`src/rtl/fdb_pkg.sv`:
```
// Shared types and constants for the fetch/decode instruction buffer.
package fdb_pkg;

  localparam int unsigned INST_W = 32;
  localparam int unsigned PC_W   = 32;

  localparam logic [INST_W-1:0] NOP_INST = 32'h0000_0000;

  typedef struct packed {
    logic [PC_W-1:0]   pc;
    logic [INST_W-1:0] inst;
  } fdb_entry_t;

endpackage

```
`src/rtl/fdb_ram.sv`:
```
// DEPTH x 64-bit entry store: one synchronous write port, one asynchronous read port.
module fdb_ram
  import fdb_pkg::*;
#(
  parameter  int unsigned DEPTH = 4,
  localparam int unsigned AW    = $clog2(DEPTH)
) (
  input  logic          clk,
  input  logic          we,
  input  logic [AW-1:0] waddr,
  input  fdb_entry_t    wdata,
  input  logic [AW-1:0] raddr,
  output fdb_entry_t    rdata
);

  fdb_entry_t mem [DEPTH];

  always_ff @(posedge clk) begin
    if (we) mem[waddr] <= wdata;
  end

  assign rdata = mem[raddr];

endmodule

```
`src/rtl/fetch_decode_buffer.sv`:
```
// Circular instruction queue between fetch and decode with flush and fetch pause.
// Optional zero-latency empty bypass enabled by defining FDB_BYPASS_EN.
module fetch_decode_buffer
  import fdb_pkg::*;
#(
  parameter  int unsigned DEPTH = 4,
  localparam int unsigned CNT_W = $clog2(DEPTH) + 1
) (
  input  logic             clk,
  input  logic             rstn,
  input  logic             i_FDB_valid,
  input  logic [31:0]      i_FDB_inst,
  input  logic [31:0]      i_FDB_PC,
  output logic             o_FDB_pause,
  input  logic             i_FDB_ready,
  input  logic             i_FDB_flush,
  output logic             o_FDB_valid,
  output logic [31:0]      o_FDB_inst,
  output logic [31:0]      o_FDB_PC,
  output logic [CNT_W-1:0] o_FDB_count
);

  localparam int unsigned AW = $clog2(DEPTH);

  logic [AW-1:0]    wr_ptr;
  logic [AW-1:0]    rd_ptr;
  logic [CNT_W-1:0] count;
  logic             full;
  logic             empty;
  logic             push;
  logic             pop;
  logic             wr_en;
  logic             bypass;
  fdb_entry_t       wr_entry;
  fdb_entry_t       head;

  assign full     = (count == CNT_W'(DEPTH));
  assign empty    = (count == '0);
  assign push     = i_FDB_valid & ~full & ~i_FDB_flush;
  assign pop      = ~empty & i_FDB_ready & ~i_FDB_flush;
  assign wr_entry = '{pc: i_FDB_PC, inst: i_FDB_inst};

`ifdef FDB_BYPASS_EN
  // An entry taken straight through by decode while empty never touches storage.
  assign bypass = empty & i_FDB_valid & ~i_FDB_flush;
  assign wr_en  = push & ~(bypass & i_FDB_ready);
`else
  assign bypass = 1'b0;
  assign wr_en  = push;
`endif

  fdb_ram #(.DEPTH(DEPTH)) u_ram (
    .clk   (clk),
    .we    (wr_en),
    .waddr (wr_ptr),
    .wdata (wr_entry),
    .raddr (rd_ptr),
    .rdata (head)
  );

  always_comb begin
    o_FDB_valid = 1'b0;
    o_FDB_inst  = NOP_INST;
    o_FDB_PC    = '0;
    if (!empty) begin
      o_FDB_valid = 1'b1;
      o_FDB_inst  = head.inst;
      o_FDB_PC    = head.pc;
    end else if (bypass) begin
      o_FDB_valid = 1'b1;
      o_FDB_inst  = i_FDB_inst;
      o_FDB_PC    = i_FDB_PC;
    end
  end

  // Pause depends on registered occupancy only, so ready never reaches it combinationally.
  assign o_FDB_pause = full;
  assign o_FDB_count = count;

  always_ff @(posedge clk or negedge rstn) begin
    if (!rstn) begin
      wr_ptr <= '0;
      rd_ptr <= '0;
      count  <= '0;
    end else if (i_FDB_flush) begin
      wr_ptr <= '0;
      rd_ptr <= '0;
      count  <= '0;
    end else begin
      if (wr_en) wr_ptr <= wr_ptr + AW'(1);
      if (pop)   rd_ptr <= rd_ptr + AW'(1);
      count <= count + CNT_W'(wr_en) - CNT_W'(pop);
    end
  end

endmodule

```
`config.mk`:
```
export PLATFORM = ihp-sg13g2
export DESIGN_NAME = fetch_decode_buffer
export DESIGN_NICKNAME = d
export VERILOG_FILES = /design/src/rtl/fdb_pkg.sv /design/src/rtl/fdb_ram.sv /design/src/rtl/fetch_decode_buffer.sv
export SDC_FILE = /design/constraint.sdc
export NUM_CORES = 1
export LEC_CHECK = 0
export BUFFER_PORTS_ARGS = -buffer_cell sg13g2_buf_1
export CAP_MARGIN = 20
export CORE_MARGIN = 20
export CORE_UTILIZATION = 58
export CTS_CLUSTER_SIZE = 6
export DETAILED_ROUTE_END_ITERATION = 10
export HOLD_SLACK_MARGIN = 0.08
export PLACE_DENSITY = 0.82
export SLEW_MARGIN = 20
export SYNTH_ARGS = -nofsm -noshare
export SYNTH_HDL_FRONTEND = slang
export SYNTH_HIERARCHICAL = 1
export SYNTH_SLANG_ARGS = --single-unit
```
`constraint.sdc`:
```
create_clock -name clk -period 1.75 [get_ports clk]
set_clock_uncertainty 0.1 [all_clocks]
set_input_delay 0.2625 -clock clk [delete_from_list [all_inputs] [get_ports clk]]
set_output_delay 0.2625 -clock clk [all_outputs]
set_load 0.005 [all_outputs]
```
# ---- After elaboration in Yosys (flattened, before gate mapping)
# Memories as Yosys holds them, arrays and structs flattened.
# Cells that the tools add are included.
dict set report op_classes {
  eq_ne 1
  n_reduce_logical 3
  n_mux 10
  bitwise 7
  add_sub_neg 4
}
# operator n
set op_table {}
lappend op_table {{32-bit two-way mux} 2}
lappend op_table {{2-bit two-way mux} 4}
lappend op_table {{2-bit by 1-bit adder with 2-bit output, second input constant} 2}
lappend op_table {{1-bit AND} 4}
lappend op_table {{2-bit nonzero test} 2}
lappend op_table {{3-bit by 1-bit adder with 3-bit output} 1}
lappend op_table {{3-bit == test, second input constant} 1}
lappend op_table {{3-bit logical NOT} 1}
lappend op_table {{1-bit two-way mux} 3}
lappend op_table {{3-bit two-way mux} 1}
lappend op_table {{1-bit inverter} 3}
lappend op_table {{3-bit by 1-bit subtractor with 3-bit output} 1}
dict set report word_totals {
  output_inout_bits 69
  regBits 7
  n_memories 1
  in_bits 69
  ram_bits 256
}
# name depth width read_ports rd_ports_with_merged_regs wr line_no
set memory_table {}
lappend memory_table {u_ram.mem 4 64 1 0 1 fdb_ram.sv:16} ;# fdb_entry_t mem [DEPTH];

# ---- Longest topological paths before layout
dict set report depth {
  word_depth 7
  mapped_depth 8
  ltp_nobuf 6
}

# ---- Hierarchy
# Netlist, hierarchy kept.
# module area_per_inst_um2 seq_area_each_um2 instances cells_each
set by_module_without_submodules {}
lappend by_module_without_submodules {fdb_ram 20989.0 12541.1 1 625}
lappend by_module_without_submodules {fetch_decode_buffer 1482.3 342.9 1 115}

# ---- Worst setup path after synthesis
# No wires, ideal clock.
dict set report synth_timing {
  path_kind {register to register}
  startpoint {register count[0], in the netlist o_FDB_count[0]}
  endpoint {memory u_ram/mem[0][0] (netlist name)}
  slack_ps 368
  setup_time_ps 122
  period_less_slack_ps 1382
  t_arrival_ps 1160
  t_required_ps 1528
  path_stages_with_launch 9
  n_path_buf 2
  cell_sequence {dfrbpq_1 > nor2_1 > a21oi_2 > nor2b_1 > inv_4 > nor3_2 > buf_8 > buf_16 > mux2_1}
}
dict set report synth_between {
  elab_chain_len 6
}
# item line_no
set synth_rtl {}
lappend synth_rtl {{start: declaration} fetch_decode_buffer.sv:27} ;# logic [CNT_W-1:0] count;
lappend synth_rtl {{start signal: assignment} fetch_decode_buffer.sv:92} ;# count <= count + CNT_W'(wr_en) - CNT_W'(pop);
lappend synth_rtl {{3-bit == test} fetch_decode_buffer.sv:37} ;# assign full = (count == CNT_W'(DEPTH));
lappend synth_rtl {{1-bit inverter} fetch_decode_buffer.sv:39} ;# assign push = i_FDB_valid & ~full & ~i_FDB_flush;
lappend synth_rtl {{1-bit AND (2 in series)} fetch_decode_buffer.sv:39}
lappend synth_rtl {{via push} fetch_decode_buffer.sv:30} ;# logic push;
lappend synth_rtl {{1-bit two-way mux} fdb_ram.sv:19} ;# if (we) mem[waddr] <= wdata;
lappend synth_rtl {{1-bit two-way mux (implied by the code)} fdb_ram.sv:19}
lappend synth_rtl {{end: declaration} fdb_ram.sv:16}
# The timed path passes the listed nets, and every way through them passes these cells.

==> impl_metrics.json <==
{
  "synth.lib_cells_used.distinct": 28,
  "areaGrowthSynthToFinish_pct": 25.13,
  "vias_in_the_first_global_route": 7992,
  "cts_buffer_depth": 3,
  "grt_antenna_before_repair": 0,
  "final.period_utilization": 0.9469,
  "pin_count": 138,
  "row_count": 51,
  "num_vias": 6992,
  "final_core_util": 0.7429,
  "core_ar_um2": 37850,
  "slew_violations": 0,
  "layout.nets": 1351,
  "cpPeakStageDelay_ns": 0.25,
  "postRouteWirelength_um": 36840,
  "synth_largest_type_area_fraction": 0.5734,
  "initial_utilization": 0.5937,
  "clock_sink_count": 263,
  "port_buffers": 137,
  "die_area_um2": 56090,
  "route.antenna.remaining_nets": 0,
  "drt_pre_antenna_iters": 4,
  "routedLengthmetal2_um": 20660,
  "rsz0062_at_grt": "yes",
  "ys_seq_elements": 263,
  "dp_slack_ns": 0.08797,
  "final-setup-viol-count": 0,
  "p_per_area_nw_per_um2": 691.1,
  "worst_setup_hold_path_clk_slew_ns": 0.02,
  "gate_count_after_technology_mapping": 740,
  "detail_route.drc_violations": 0,
  "cp_data_required_time_ns": 1.39,
  "timing.critical_path.fanout_max": 8,
  "place_area_um2": 24780,
  "critical_path.startpoint_type": "flip-flop",
  "insertion_delay_ns": 0.31,
  "cts_tree": "built",
  "crit_path_capture_type": "output pin",
  "worst_slack_ns": 0.09294,
  "worst_reg2reg_setup_slack_ns": 0.13,
  "global_route_wire_length_before_repair_um": 56880,
  "crit_type": "flip-flop to output pin",
  "vdd_drop_max_v": 0.01017,
  "r2r.worst_path.cells": 8,
  "timing.critical_path.slowest_stage_cell": "sg13g2_mux4_1",
  "routed-wl-metal4_um": 309,
  "tightest_slew_ns": 0.2849,
  "dp_hpwl_um": 27340,
  "static-leakage-power_nw": 860.3,
  "average_cell_area_after_synthesis_um2": 30.37,
  "cts.root.buffer_cell": "sg13g2_buf_8",
  "outcome": "finished clean",
  "synth_sequential_area_ratio": 0.5734,
  "syn_area_um2": 22470,
  "grt_overflow_total": 0,
  "drive_gt1_frac": 0.09650,
  "min-delay-path-class": "primary input to flip-flop",
  "avgViaCountPerCell": 5.441,
  "floorplan.die.width_um": 236.8,
  "synth.most_common_cell": "sg13g2_dfrbpq_1",
  "final_cell_area_um2": 28120,
  "drt_iter0_drc": 253,
  "max_cap_viol_count": 0,
  "worstPathArrival_ns": 1.29,
  "grt_start_max_net_pins": 9,
  "worst_slew_margin_rel": 0.8864,
  "hold_depth": 2,
  "layout.cells.non_filler": 1285,
  "achievable_freq_ghz": 0.6035,
  "dp_cells": 1174,
  "die_h_um": 236.8,
  "antenna_diode_instance_count": 0,
  "post_synth_most_frequent_cells": "263 x sg13g2_dfrbpq_1, 254 x sg13g2_mux2_1, 67 x sg13g2_and2_1",
  "fanout_violations": 0,
  "metal3_wirelength_um": 15870,
  "yosys-top-cells-area": "sg13g2_dfrbpq_1 57%, sg13g2_mux2_1 21%, sg13g2_mux4_1 11%",
  "power.total_mw": 19.43,
  "finalCriticalPeriod_ns": 1.657,
  "wire_per_inst_um": 28.67,
  "dominantRegCellSynth": "sg13g2_dfrbpq_1",
  "cts_buffers": 53,
  "cp_common_cell": "sg13g2_buf_4",
  "synth_top_cell_by_area": "sg13g2_dfrbpq_1",
  "track_usage": 0.08724,
  "fillCellCount": 1421,
  "cts_htree_levels": 3,
  "synth.yosys.warnings": 4,
  "tapCellCount": 0,
  "gp_routability_congestion": 0.5137,
  "path_cells": "buf_4, buf_4, mux4_1, and2_1, buf_1",
  "final-hold-violation-count": 0
}
kinds of logic after synthesis:
logic type | synth area share
muxes | 0.3172
other | 0.0003230
and+or+nand+nor | 0.03625
buffers and inverters | 0.06694
xor gates and xnor gates | 0.003230
AOI/OAI and AO/OA | 0.002744
DFF | 0.5734
worst max-delay path, delay by kind of cell, from the launching register on:
kind	cells	cell delay, ns
buffers and inverters	3	0.41
multiplexers	1	0.25
flip-flops	1	0.23
AND/OR/NAND/NOR	1	0.08
layout make-up:
class / instances / area [µm²] / share of cell area
flip-flops and latches: 263 / 12880 / 0.4582
inverters: 3 / 27.22 / 0.0009679
repair buffers: 283 / 2876 / 0.1023
multi-input cells: 422 / 8078 / 0.2873
clock buffers: 57 / 2390 / 0.08498
clock inverters: 1 / 5.443 / 0.0001936
tie cells: 256 / 1858 / 0.06608
timing repair:
action | CTS | global route
resized for setup | 6 | 15
setup buffers | 1 | 2
endpoints found under the hold margin | 145 | 3
pin swaps | 1 | 1
endpoints found under the setup margin | 45 | 46
hold buffers | 48 | 2
where the power goes:
part	total [mW]	internal, mW	switching (mW)
clock	6.25	4.33	1.92
combinational	2.29	1.54	0.743
sequential	10.9	10.3	0.582
total	19.4	16.2	3.24
sequential cells by signal, indices dropped and copies added (netlist names):
name	flops
u_ram/mem	256
o_FDB_count	3
rd_ptr	2
wr_ptr	2
routing by layer:
layer | global-route usage | vias to the layer above | share of wire
Metal1 | - | 3828 | -
Metal3 | 0.1378 | 54 | 0.43
Metal2 | 0.2197 | 3110 | 0.56
Metal5 | 0 | - | 0
Metal4 | 0 | 0 | 0.0084
cells in the final DEF (no fill, tap or decap), types with 6 or more instances in the layout:
cell type / n
sg13g2_buf_16: 48
sg13g2_dlygate4sd3_1: 50
sg13g2_dfrbpq_1: 263
sg13g2_mux4_1: 64
sg13g2_buf_2: 30
sg13g2_and2_1: 67
sg13g2_buf_4: 14
sg13g2_nor2_1: 6
sg13g2_mux2_1: 254
sg13g2_buf_8: 22
sg13g2_tiehi: 256
sg13g2_buf_1: 176
path summary, 6_finish.rpt:
path | from | endpoint
hold reg to reg | u_ram/mem[3][31] | u_ram/mem[3][31]
min in group asynchronous | rstn | o_FDB_count[2]
max in group asynchronous | rstn | rd_ptr[0]
setup / recovery | rd_ptr[0] | o_FDB_PC[23]
hold / removal | i_FDB_PC[2] | u_ram/mem[1][34]
setup reg to reg | o_FDB_count[1] | u_ram/mem[1][62]
stage by stage:
stage	hold slack, ns	TNS [ns]
final	0.09178	0
after global routing	0.08061	-0.006407
after CTS	0.08040	0
after detailed placement	0.2101	0
after global placement	0.2075	0
after floorplan	0.1985	0
(Power assumes the default switching activity.)
